### config.mk
export PLATFORM = ihp-sg13g2
export DESIGN_NAME = alu_writeback_buffer
export DESIGN_NICKNAME = d
export VERILOG_FILES = /design/src/rtl/alu_wb_pkg.sv /design/src/rtl/alu_wb_fifo.sv /design/src/rtl/alu_writeback_buffer.sv
export SDC_FILE = /design/constraint.sdc
export NUM_CORES = 1
export LEC_CHECK = 0
export ABC_CLOCK_PERIOD_IN_PS = 2200
export BUFFER_PORTS_ARGS = -buffer_cell sg13g2_buf_2
export CAP_MARGIN = 0
export CORE_ASPECT_RATIO = 0.9
export CORE_MARGIN = 20
export CORE_UTILIZATION = 45
export DETAILED_ROUTE_END_ITERATION = 10
export PLACE_DENSITY = 0.64
export RECOVER_POWER = 25
export SLEW_MARGIN = 20
export SYNTH_ARGS = -nofsm -noshare
export SYNTH_HDL_FRONTEND = slang
export SYNTH_HIERARCHICAL = 1
export SYNTH_SLANG_ARGS = --single-unit
### constraint.sdc
create_clock -name Clock -period 2.2 [get_ports Clock]
set_input_delay 0.33 -clock Clock [delete_from_list [all_inputs] [get_ports Clock]]
set_output_delay 0.33 -clock Clock [all_outputs]
set_load 0.03 [all_outputs]
### src/rtl/alu_wb_pkg.sv
// alu_wb_pkg: shared constants and types for the ALU writeback buffer.
//   FLAG_*            bit positions of Z C N O inside the 4-bit flag word
//   ALU_WB_DEPTH      default FIFO depth
//   ALU_WB_DEST_W     default destination tag width
//   wb_entry_t        {data, dest} entry at the default tag width
package alu_wb_pkg;
    localparam int FLAG_Z = 3;
    localparam int FLAG_C = 2;
    localparam int FLAG_N = 1;
    localparam int FLAG_O = 0;

    localparam int ALU_WB_DEPTH  = 4;
    localparam int ALU_WB_DEST_W = 3;

    typedef struct packed {
        logic [15:0]              data;
        logic [ALU_WB_DEST_W-1:0] dest;
    } wb_entry_t;
endpackage

### src/rtl/alu_wb_fifo.sv
// alu_wb_fifo: in-order entry storage with a registered head.
//   clk, rst_n         clock, async active-low reset
//   push, pop          write / consume strobes (pre-qualified by the caller)
//   hold_ld            load wdata/wdest into the head registers while the
//                      queue stays empty (keeps "last value" after a bypass)
//   wdata, wdest       entry to write
//   out_valid/out_data/out_dest   head entry, straight from flops
//   count, full        occupancy and full flag
module alu_wb_fifo #(
    parameter  int DEPTH  = 4,
    parameter  int DEST_W = 3,
    localparam int PTR_W  = $clog2(DEPTH),
    localparam int CNT_W  = $clog2(DEPTH + 1)
) (
    input  logic              clk,
    input  logic              rst_n,
    input  logic              push,
    input  logic              pop,
    input  logic              hold_ld,
    input  logic [15:0]       wdata,
    input  logic [DEST_W-1:0] wdest,
    output logic              out_valid,
    output logic [15:0]       out_data,
    output logic [DEST_W-1:0] out_dest,
    output logic [CNT_W-1:0]  count,
    output logic              full
);
    typedef struct packed {
        logic [15:0]       data;
        logic [DEST_W-1:0] dest;
    } entry_t;

    entry_t             mem_q [DEPTH];
    entry_t             mem_d [DEPTH];
    logic [PTR_W-1:0]   wr_ptr_q, wr_ptr_d;
    logic [PTR_W-1:0]   rd_ptr_q, rd_ptr_d;
    logic [CNT_W-1:0]   count_q, count_d;
    logic               out_valid_q, out_valid_d;
    entry_t             out_q, out_d;
    entry_t             wr_entry;

    assign wr_entry = '{data: wdata, dest: wdest};

    always_comb begin
        mem_d = mem_q;
        if (push) mem_d[wr_ptr_q] = wr_entry;

        // DEPTH is a power of two, so pointer overflow is the modulo wrap.
        wr_ptr_d = wr_ptr_q + PTR_W'(push);
        rd_ptr_d = rd_ptr_q + PTR_W'(pop);

        case ({push, pop})
            2'b10:   count_d = count_q + CNT_W'(1);
            2'b01:   count_d = count_q - CNT_W'(1);
            default: count_d = count_q;
        endcase

        // Head registers track the entry at rd_ptr_d after this edge. If the
        // queue is empty once the pop is taken, that entry is the one being
        // written right now and is not yet in mem_q.
        out_d       = out_q;
        out_valid_d = (count_d != '0);
        if (count_d == '0) begin
            if (hold_ld) out_d = wr_entry;
        end else if (count_q == CNT_W'(pop)) begin
            out_d = wr_entry;
        end else begin
            out_d = mem_q[rd_ptr_d];
        end
    end

    always_ff @(posedge clk) begin
        mem_q <= mem_d;
    end

    always_ff @(posedge clk or negedge rst_n) begin
        if (!rst_n) begin
            wr_ptr_q    <= '0;
            rd_ptr_q    <= '0;
            count_q     <= '0;
            out_valid_q <= 1'b0;
            out_q       <= '0;
        end else begin
            wr_ptr_q    <= wr_ptr_d;
            rd_ptr_q    <= rd_ptr_d;
            count_q     <= count_d;
            out_valid_q <= out_valid_d;
            out_q       <= out_d;
        end
    end

    assign out_valid = out_valid_q;
    assign out_data  = out_q.data;
    assign out_dest  = out_q.dest;
    assign count     = count_q;
    assign full      = (count_q == CNT_W'(DEPTH));
endmodule

### src/rtl/alu_writeback_buffer.sv
// alu_writeback_buffer: buffers ALU results ahead of the register-file write
// port and owns the architectural Z C N O flag register.
//   Clock, Reset (async, active-low)
//   InValid/InReady    ALU result handshake; ALUOut, FlagsOut, WF, DestSel
//   OutValid/OutReady  register-file handshake; OutData, OutDest
//   Flags              architectural flags, written on accept when WF=1
//   Count              occupied entries
//   DropErr            sticky: a result was offered while InReady=0
// Optional build macro: ALU_WB_BYPASS_EN -- forwards the input straight to
// the output in the same cycle when the buffer is empty and OutReady=1.
module alu_writeback_buffer
    import alu_wb_pkg::*;
#(
    parameter int DEPTH  = ALU_WB_DEPTH,
    parameter int DEST_W = ALU_WB_DEST_W
) (
    input  logic                       Clock,
    input  logic                       Reset,
    input  logic                       InValid,
    output logic                       InReady,
    input  logic [15:0]                ALUOut,
    input  logic [3:0]                 FlagsOut,
    input  logic                       WF,
    input  logic [DEST_W-1:0]          DestSel,
    output logic                       OutValid,
    input  logic                       OutReady,
    output logic [15:0]                OutData,
    output logic [DEST_W-1:0]          OutDest,
    output logic [3:0]                 Flags,
    output logic [$clog2(DEPTH+1)-1:0] Count,
    output logic                       DropErr
);
    logic                       full;
    logic                       accept;
    logic                       bypass;
    logic                       fifo_valid;
    logic [15:0]                fifo_data;
    logic [DEST_W-1:0]          fifo_dest;
    logic [$clog2(DEPTH+1)-1:0] count;
    logic [3:0]                 flags_q, flags_d;
    logic                       drop_err_q, drop_err_d;

    // Ready depends only on occupancy: a full buffer refuses even when the
    // head is being drained this cycle.
    assign InReady = !full;
    assign accept  = InValid & InReady;

`ifdef ALU_WB_BYPASS_EN
    assign bypass = accept & OutReady & (count == '0);
`else
    assign bypass = 1'b0;
`endif

    alu_wb_fifo #(
        .DEPTH  (DEPTH),
        .DEST_W (DEST_W)
    ) u_fifo (
        .clk       (Clock),
        .rst_n     (Reset),
        .push      (accept & !bypass),
        .pop       (fifo_valid & OutReady),
        .hold_ld   (bypass),
        .wdata     (ALUOut),
        .wdest     (DestSel),
        .out_valid (fifo_valid),
        .out_data  (fifo_data),
        .out_dest  (fifo_dest),
        .count     (count),
        .full      (full)
    );

    always_comb begin
        flags_d    = flags_q;
        drop_err_d = drop_err_q | (InValid & !InReady);
        // A bypassed result is still an accepted result for flag purposes.
        if (accept && WF) flags_d = FlagsOut;
    end

    always_ff @(posedge Clock or negedge Reset) begin
        if (!Reset) begin
            flags_q    <= 4'b0000;
            drop_err_q <= 1'b0;
        end else begin
            flags_q    <= flags_d;
            drop_err_q <= drop_err_d;
        end
    end

    assign OutValid = fifo_valid | bypass;
    assign OutData  = bypass ? ALUOut  : fifo_data;
    assign OutDest  = bypass ? DestSel : fifo_dest;
    assign Flags    = flags_q;
    assign Count    = count;
    assign DropErr  = drop_err_q;
endmodule

==> impl_metrics.toml, run 1 <==
[outcome]
status = "finished, violations left"
violations = "max-fanout violations"

[logic_synthesis]
yosysUniqueCellTypes = 28
synth_area_um2 = 8920
synth.avg_cell_area_um2 = 29.0
yosysSeqAreaShare_pct = 59.3
yosys.area.top_type = "dfrbpq_1"
synthTopCellsByArea = "dfrbpq_1 (59%), mux2_1 (24%), mux4_1 (8.1%)"
yosysWarnings = 4
ys_seq_elements = 108
synthCells = 307
ys.flop_type = "dfrbpq_1"
synth.top_cell.area_share_pct = 59.3

[power]
p_leak_nw = 599
p_total_mw = 9.01
vdd_drop_max_mv = 11.7
powerDensity_nw_per_um2 = 845

[final_layout]
final_cell_area_um2 = 10700
num_antenna_cells = 0
multi_input_area_um2 = 3260
post-route-util_pct = 56.1
layout-drive-gt1-share_pct = 17.2
syn2layout_area_growth_pct = 19.6
finalNetCount = 498
seqCellArea_um2 = 5290
fillCellCount = 961
final_cells = 472

[worst_hold_path]
whs_path_depth = 2
min_to = "Flags[0]$_DFFE_PN0P_"
hold_class = "input pin to register"
min-delay-start = "FlagsOut[0]"

[timing]
drv_fanout = 1
finalSetupViolations = 0
fin_ws_ns = 0.404
slew_headroom_pct = 81.1
tns_ns = 0
hold_viol_final = 0
timing.fmax_ghz = 0.557
finClkSkew_ns = 0.00480
max_slew.worst_pin.slew_ns = 0.473
fin_crit_sh_pct = 81.7
finalCriticalPeriod_ns = 1.80
drv_slew = 0
rsz0062_at_grt = "false"
fin_hold_ws_ns = 0.235

[floorplanning]
rows = 34
die_y_um = 174
dieArea_um2 = 32700
die-width_um = 188
start_util_pct = 46.9
n_tap_cell = 0
core_area_um2 = 19000
top_level_ports = 57

[clocking]
clock_latency_ns = 0.29
cts_num_sinks = 108
postCtsSetupBuffers = 0
root_buffer = "buf_8"
holdBufCountCts = 0
htree_levels = 4
cts_tree = "built"
cts_buffers = 17
clock_path_buffers = 2
clk_pin_slew_worst_paths_ns = 0.03
ctsResizeCount = 0

[place]
pre_cts_ws_ns = 0.411
portBuffers = 56
placed_area_um2 = 9910
dp_hpwl_mm = 10.3
dp.cells = 451
place.gp.congestion = 0.537

[critical_path]
r2r_setup_slack_ns = 0.40
crit_required_ns = 2.37
r2r-end = "u_fifo/mem_q[53]$_DFFE_PP_"
path_cells = "nor2_1 -> and2_1 -> nor2b_1 -> buf_1 -> nand2_1 -> nor2_1 -> buf_2 -> mux2_1"
slowest_delay_ns = 0.31
cpMostUsedCell = "nor2_1"
timing.rr.start = "u_fifo/count[0]$_DFF_PN0_"
crit_buf_inv = 2
cp-end-kind = "register"
critPathTopFamily = "simple AND/OR/NAND/NOR gates"
path_class = "register to register"
cp-start-kind = "register"
cp_slowest_cell = "nor2_1"
crit_path_max_fanout = 7
startpoint = "u_fifo/count[0]$_DFF_PN0_"
cp.arrival_ns = 1.97
r2r_cells = 8

[detailed_routing]
ant_nets = 0
wl_metal4_um = 42
drt_wl_total_mm = 13.8
drc = 0
num_vias = 2686
drtIter0Drc = 113
post_drt_wl_per_cell_um = 29.3
wl_metal2_mm = 7.14
top_layer = "Metal4"
dr.pass1.iters = 4
via_per_inst = 5.69
wl_metal3_mm = 6.66

[global_routing]
grt_max_degree = 17
grt_pass1_wl_mm = 21.7
grt_use_total_pct = 5.88
antenna_found_initial = 0
overflow = 0
grt_pass1_vias = 3133

[run]
maxCapViolations = 0
## layout make-up
class                      count  area share, %
sequential                   108           49.6
multi-input combinational    173           30.6
clock buffer                  17           7.03
timing repair buffer          87           7.01
tie                           77           5.24
inverter                       6          0.306
clock inverter                 4          0.204
## flip-flops by register name (all words and copies together), names as in the netlist
register          count
u_fifo/count          3
Flags                 4
u_fifo/rd_ptr_q       2
u_fifo/out_valid      1
u_fifo/mem_q         76
u_fifo/out_dest       3
DropErr               1
u_fifo/wr_ptr_q       2
u_fifo/out_data      16
## kinds of logic (layout without fill, tap and decap cells)
kind of cell	count (synthesis)	count (layout)	share of synthesized area, %
AO/OA/AOI/OAI	7	7	0.875
AND/OR/NAND/NOR	21	21	2.26
other	2	77	0.163
buffers and inverters	24	114	3.95
multiplexers	137	137	32.1
flip-flops	108	108	59.3
XOR/XNOR	8	8	1.30
## layout by cell type (no fill, tap or decap), types with 2 or more instances in the layout
master / count
a21oi_1: 2
a21oi_2: 2
and2_1: 2
buf_1: 29
buf_16: 16
buf_2: 56
buf_4: 2
dfrbpq_1: 108
inv_1: 10
mux2_1: 118
mux4_1: 19
nand2_1: 2
nand3_1: 2
nand3b_1: 2
nor2_1: 5
nor2b_1: 2
o21ai_1: 2
tiehi: 76
xnor2_1: 6
xor2_1: 2
## synth_stat cells (2+ instances only)
cell type	instances
nor2_1	5
xnor2_1	6
inv_1	6
buf_2	8
nand3b_1	2
buf_1	2
buf_16	2
dfrbpq_1	108
buf_8	6
o21ai_1	2
nand3_1	2
nor2b_1	2
mux4_1	19
a21oi_1	2
a21oi_2	2
and2_1	2
xor2_1	2
mux2_1	118
nand2_1	2
## worst register-to-register path, stage by stage (launching register included)
cell and delay, ns:
dfrbpq_1 0.25, nor2_1 0.08, and2_1 0.11, nor2b_1 0.20, buf_1 0.19, nand2_1 0.10, nor2_1 0.31, buf_2 0.24
mux2_1 0.19
## metal layers
metal   vias up  GRT usage (%)
Metal1     1476              -
Metal2     1206           13.4
Metal3        4           10.4
Metal4        0              0
Metal5        -              0
## how the worst max path moves through the flow
stage / end / slack (ns) / cells after the start
after CTS: u_fifo/mem_q[50]$_DFFE_PP_ / 0.40 / 8
after detailed placement: u_fifo/mem_q[50]$_DFFE_PP_ / 0.41 / 8
after global routing: u_fifo/mem_q[54]$_DFFE_PP_ / 0.26 / 8
final: u_fifo/mem_q[53]$_DFFE_PP_ / 0.40 / 8
after floorplan: u_fifo/out_data[10]$_DFFE_PN0P_ / 0.71 / 11
after global placement: u_fifo/out_data[14]$_DFFE_PN0P_ / 0.45 / 9
## power by group
group	internal, mW	switching (mW)	total, mW
logic	1.82	1.14	2.96
registers	4.07	0.340	4.41
clock network	1.09	0.546	1.64
total	6.98	2.02	9.01
Note: power is estimated with default switching activity, not from simulation.
==> run 2: changes to the inputs <==
--- a/config.mk
+++ b/config.mk
@@ -5,14 +5,14 @@
 export SDC_FILE = /design/constraint.sdc
 export NUM_CORES = 1
 export LEC_CHECK = 0
-export ABC_CLOCK_PERIOD_IN_PS = 2200
+export ABC_CLOCK_PERIOD_IN_PS = 1600
 export BUFFER_PORTS_ARGS = -buffer_cell sg13g2_buf_2
 export CAP_MARGIN = 0
 export CORE_ASPECT_RATIO = 0.9
 export CORE_MARGIN = 20
 export CORE_UTILIZATION = 45
 export DETAILED_ROUTE_END_ITERATION = 10
-export PLACE_DENSITY = 0.64
+export PLACE_DENSITY = 0.66
 export RECOVER_POWER = 25
 export SLEW_MARGIN = 20
 export SYNTH_ARGS = -nofsm -noshare
==> constraint.sdc (replaced) <==
create_clock -name Clock -period 1.6 [get_ports Clock]
set_input_delay 0.24 -clock Clock [delete_from_list [all_inputs] [get_ports Clock]]
set_output_delay 0.24 -clock Clock [all_outputs]
set_load 0.03 [all_outputs]
==> impl_metrics.toml, run 2 (synthesized netlist as in run 1, its figures left out) <==
[timing]
max_slew.worst_pin.slew_ns = 0.231
fin_hold_ws_ns = 0.141
rsz0062_at_grt = "false"
fin_crit_sh_pct = 90.6
fin_ws_ns = 0.151
finClkSkew_ns = 0.00953
timing.fmax_ghz = 0.690
drv_slew = 0
hold_viol_final = 0
finalSetupViolations = 0
tns_ns = 0
drv_fanout = 1
finalCriticalPeriod_ns = 1.45
slew_headroom_pct = 90.8

[critical_path]
crit_end = "u_fifo/out_data[2]$_DFFE_PN0P_"
path_class = "register to register"
startpoint = "u_fifo/count[0]$_DFF_PN0_"
cp-end-kind = "register"
r2r_setup_slack_ns = 0.15
crit_cells = 9
cp_slowest_cell = "dfrbpq_1"
timing.rr.start = "u_fifo/count[0]$_DFF_PN0_"
critPathTopFamily = "simple AND/OR/NAND/NOR gates"
r2r-end = "u_fifo/out_data[2]$_DFFE_PN0P_"
slowest_delay_ns = 0.18
path_cells = "nor2_1 -> and2_2 -> nor2b_2 -> xnor2_1 -> o21ai_1 -> a21oi_2 -> nor2_2 -> buf_8 -> mux2_1"
r2r_cells = 9
cp.arrival_ns = 1.62
crit_buf_inv = 1
crit_required_ns = 1.77
crit_path_max_fanout = 7
cp-start-kind = "register"

[detailed_routing]
dr.pass1.iters = 4
wl_metal3_mm = 6.35
ant_nets = 0
via_per_inst = 5.59
wl_metal4_um = 87
drtIter0Drc = 97
post_drt_wl_per_cell_um = 28.7
drt_wl_total_mm = 13.8
num_vias = 2679
wl_metal2_mm = 7.33
drc = 0

[floorplanning]
start_util_pct = 46.9
dieArea_um2 = 32700
top_level_ports = 57
core_area_um2 = 19000
die-width_um = 188
die_y_um = 174
n_tap_cell = 0
rows = 34

[power]
internal_power_mw = 9.82
clkPwrFrac_pct = 17.9
seqPwrFrac_pct = 47.7
p_sw_mw = 2.85
sw_frac_of_total_pct = 22.5
p_comb_share_pct = 34.4
p_total_mw = 12.7
vdd_drop_max_mv = 9.23
powerDensity_nw_per_um2 = 1160
p_leak_nw = 591

[global_routing]
grt_max_degree = 17
grt_pass1_wl_mm = 21.5
busiest_layer = "Metal2"
use_metal2_pct = 13.7
grt_use_total_pct = 5.83
grt_pass1_vias = 3043
overflow = 0
grt_util_metal3_pct = 9.95
antenna_found_initial = 0
grtUsagemetal4_pct = 0

[final_layout]
largest_reg_flops = 76
mostFrequentLayoutCell = "mux2_1"
fillCellCount = 947
multi_input_area_um2 = 3270
largest-register = "u_fifo/mem_q"
num_antenna_cells = 0
seqCellArea_um2 = 5290
syn2layout_area_growth_pct = 22.3
finalNetCount = 505
post-route-util_pct = 57.4
layout-drive-gt1-share_pct = 19.4
layout_common_cells = "mux2_1 (118), dfrbpq_1 (108), tiehi (76)"

[worst_hold_path]
min-delay-start = "FlagsOut[2]"
hold_class = "input pin to register"

[clocking]
cts_buffers = 17
clock_latency_ns = 0.30
cts_tree = "built"
root_buffer = "buf_8"
clock_path_buffers = 2
htree_levels = 4
clk_pin_slew_worst_paths_ns = 0.03
cts_num_sinks = 108

[place]
portBuffers = 56
pre_cts_ws_ns = 0.0369
place.gp.congestion = 0.551
dp_hpwl_mm = 10.3

[outcome]
violations = "max-fanout violations"
status = "finished, violations left"

[run]
maxCapViolations = 0
==> run 2: cell types whose count changed in the layout (fill, tap and decap cells not counted), sizes merged <==
cell	before	now
buf	104	111
==> run 2: final cells by class <==
type / instances / area share (%)
sequential: 108 / 48.5
tie: 77 / 5.12
inverter: 6 / 0.299
multi-input combinational: 173 / 29.9
timing repair buffer: 94 / 9.05
clock inverter: 4 / 0.200
clock buffer: 17 / 6.87
==> run 2: routing by layer <==
layer	vias up	part of all wire, %
Metal1	1481	-
Metal2	1188	53
Metal3	10	46
Metal4	0	0.63
Metal5	-	0
==> run 2: power groups by stage <==
| stage | sequential (mW) | clock, mW | combinational [mW] |
|---|---|---|---|
| detailed placement | 6.10 | 0 | 4.40 |
| CTS | 6.07 | 2.30 | 4.42 |
| finish | 6.05 | 2.27 | 4.35 |
| global route | 6.16 | 2.40 | 4.66 |
| global placement | 6.08 | 0 | 4.34 |
| floorplan | 6.26 | 0 | 3.15 |
==> run 2: per-stage QoR <==
step	std cells	instance area, um^2
after global routing	479	10900
after detailed placement	456	10100
after floorplan	382	9460
after CTS	477	10900
after global placement	456	10100
final	479	10900
==> run 2: worst min-delay path by stage <==
stage	to	slack (ns)	depth (start not counted)
floorplan	u_fifo/wr_ptr_q[0]$_DFF_PN0_	0.28	1
global placement	DropErr$_DFF_PN0_	0.28	1
detailed placement	DropErr$_DFF_PN0_	0.28	1
CTS	Flags[3]$_DFFE_PN0P_	0.12	2
global route	Flags[3]$_DFFE_PN0P_	0.11	2
finish	Flags[2]$_DFFE_PN0P_	0.14	2
==> run 2: repair_timing <==
| item | in CTS | in global routing |
|---|---|---|
| setup buffers | 0 | 2 |
| endpoints found under the setup margin | 0 | 52 |
| gates resized for setup | 0 | 3 |
| hold buffers | 0 | 0 |
==> run 3: changes to the inputs <==
--- a/config.mk
+++ b/config.mk
@@ -14,6 +14,7 @@
 export DETAILED_ROUTE_END_ITERATION = 10
 export PLACE_DENSITY = 0.66
 export RECOVER_POWER = 25
+export SETUP_SLACK_MARGIN = 0.2
 export SLEW_MARGIN = 20
 export SYNTH_ARGS = -nofsm -noshare
 export SYNTH_HDL_FRONTEND = slang
==> impl_metrics.toml, run 3 (synthesized netlist as in run 1, its figures left out) <==
[outcome]
status = "finished, violations left"
violations = "max-fanout violations"

[global_routing]
overflow = 0
antenna_found_initial = 0
grt_use_total_pct = 6.12
grt_pass1_vias = 3135
grt_pass1_wl_mm = 22.4
grt_max_degree = 17

[detailed_routing]
drc = 0
post_drt_wl_per_cell_um = 29.3
drtIter0Drc = 92
wl_metal4_um = 159
ant_nets = 0
drt_wl_total_mm = 14.5
num_vias = 2798
dr.pass1.iters = 4
wl_metal3_mm = 6.60
top_layer = "Metal4"
via_per_inst = 5.64
wl_metal2_mm = 7.76

[floorplanning]
die_y_um = 174
n_tap_cell = 0
core_area_um2 = 19000
top_level_ports = 57
start_util_pct = 46.9
rows = 34
die-width_um = 188
dieArea_um2 = 32700

[final_layout]
num_antenna_cells = 0
layout_common_cells = "mux2_1 (118), dfrbpq_1 (106), tiehi (76)"
finalNetCount = 511
syn2layout_area_growth_pct = 24.1
layout-drive-gt1-share_pct = 20.0
mostFrequentLayoutCell = "mux2_1"
largest-register = "u_fifo/mem_q"
final_cells = 496
largest_reg_flops = 76

[clocking]
htree_levels = 4
cts_buffers = 17
cts_tree = "built"
root_buffer = "buf_8"
clock_latency_ns = 0.30
clock_path_buffers = 2
clk_pin_slew_worst_paths_ns = 0.03
cts_num_sinks = 108
holdBufCountCts = 0

[timing]
max_slew.worst_pin.slew_ns = 0.280
drv_fanout = 1
slew_headroom_pct = 88.8
hold_viol_final = 0
fin_hold_ws_ns = 0.146
timing.fmax_ghz = 0.731
fin_ws_ns = 0.233
finClkSkew_ns = 0.00432
fin_crit_sh_pct = 85.5
drv_slew = 0
finalCriticalPeriod_ns = 1.37
tns_ns = 0
rsz0062_at_grt = "true"
finalSetupViolations = 0

[power]
p_total_mw = 12.8
vdd_drop_max_mv = 8.52
p_leak_nw = 581
powerDensity_nw_per_um2 = 1160

[critical_path]
r2r_cells = 10
cp-start-kind = "register"
crit_required_ns = 1.78
path_class = "register to register"
crit_path_max_fanout = 5
cp-end-kind = "register"
cp.arrival_ns = 1.54

[worst_hold_path]
hold_class = "input pin to register"
whs_path_depth = 2

[place]
place.gp.congestion = 0.542
dp.cells = 455
portBuffers = 56
pre_cts_ws_ns = 0.0569
dp_hpwl_mm = 10.6

[run]
maxCapViolations = 0
-- run 3: cell types whose count changed in the layout (fill, tap and decap cells not counted), sizes merged --
cell / delta
buf: +17
-- run 3: layout make-up --
cell class,count,area (um^2)
repair buffers,100,1050
clock inverters,4,21.8
fillers,937,7940
inverters,6,32.7
tie cells,77,559
multi-input cells,173,3280
clock buffers,28,829
flip-flops and latches,108,5290
-- run 3: per-layer routing --
metal / GRT usage, % / up-vias
Metal5: 0 / -
Metal4: 0 / 0
Metal3: 10.2 / 26
Metal2: 14.8 / 1257
Metal1: - / 1515
-- run 3: critical path: stages, from the launching register on --
cell	delay, ns
dfrbpq_2	0.19
nor2_2	0.06
and2_1	0.13
nor2b_2	0.08
xnor2_1	0.12
o21ai_1	0.16
a21oi_2	0.09
nor2_2	0.09
buf_8	0.10
buf_1	0.08
mux2_1	0.16
-- run 3: path summary, 6_finish.rpt --
path                                      startpoint                               to  slack, ns
setup / recovery           u_fifo/count[1]$_DFF_PN0_  u_fifo/out_data[11]$_DFFE_PN0P_       0.23
hold / removal                           FlagsOut[3]             Flags[3]$_DFFE_PN0P_       0.15
setup reg to reg           u_fifo/count[1]$_DFF_PN0_  u_fifo/out_data[11]$_DFFE_PN0P_       0.23
hold reg to reg                    DropErr$_DFF_PN0_                DropErr$_DFF_PN0_       0.30
max in group asynchronous                      Reset   u_fifo/out_data[2]$_DFFE_PN0P_       0.99
min in group asynchronous                      Reset   u_fifo/out_data[0]$_DFFE_PN0P_       0.26
-- run 3: through the flow --
stage | instance area, um^2 | util [%]
3_5_place_dp | 10000 | 52.9
6_report | 11100 | 58.2
5_1_grt | 11100 | 58.2
2_1_floorplan | 9470 | -
4_1_cts | 10900 | 57.6
3_3_place_gp | 10000 | 52.9
-- run 3: power breakdown --
| part | total, mW | internal, mW | switching [mW] |
|---|---|---|---|
| Sequential | 6.07 | 5.60 | 0.467 |
| Combinational | 4.38 | 2.74 | 1.64 |
| Clock | 2.37 | 1.58 | 0.789 |
-- run 3: timing repair --
action	4_1_cts	5_1_grt
resized for setup	7	12
endpoints found under the hold margin	0	0
endpoints found under the setup margin	77	58
pin swaps	3	5
setup buffers	1	8
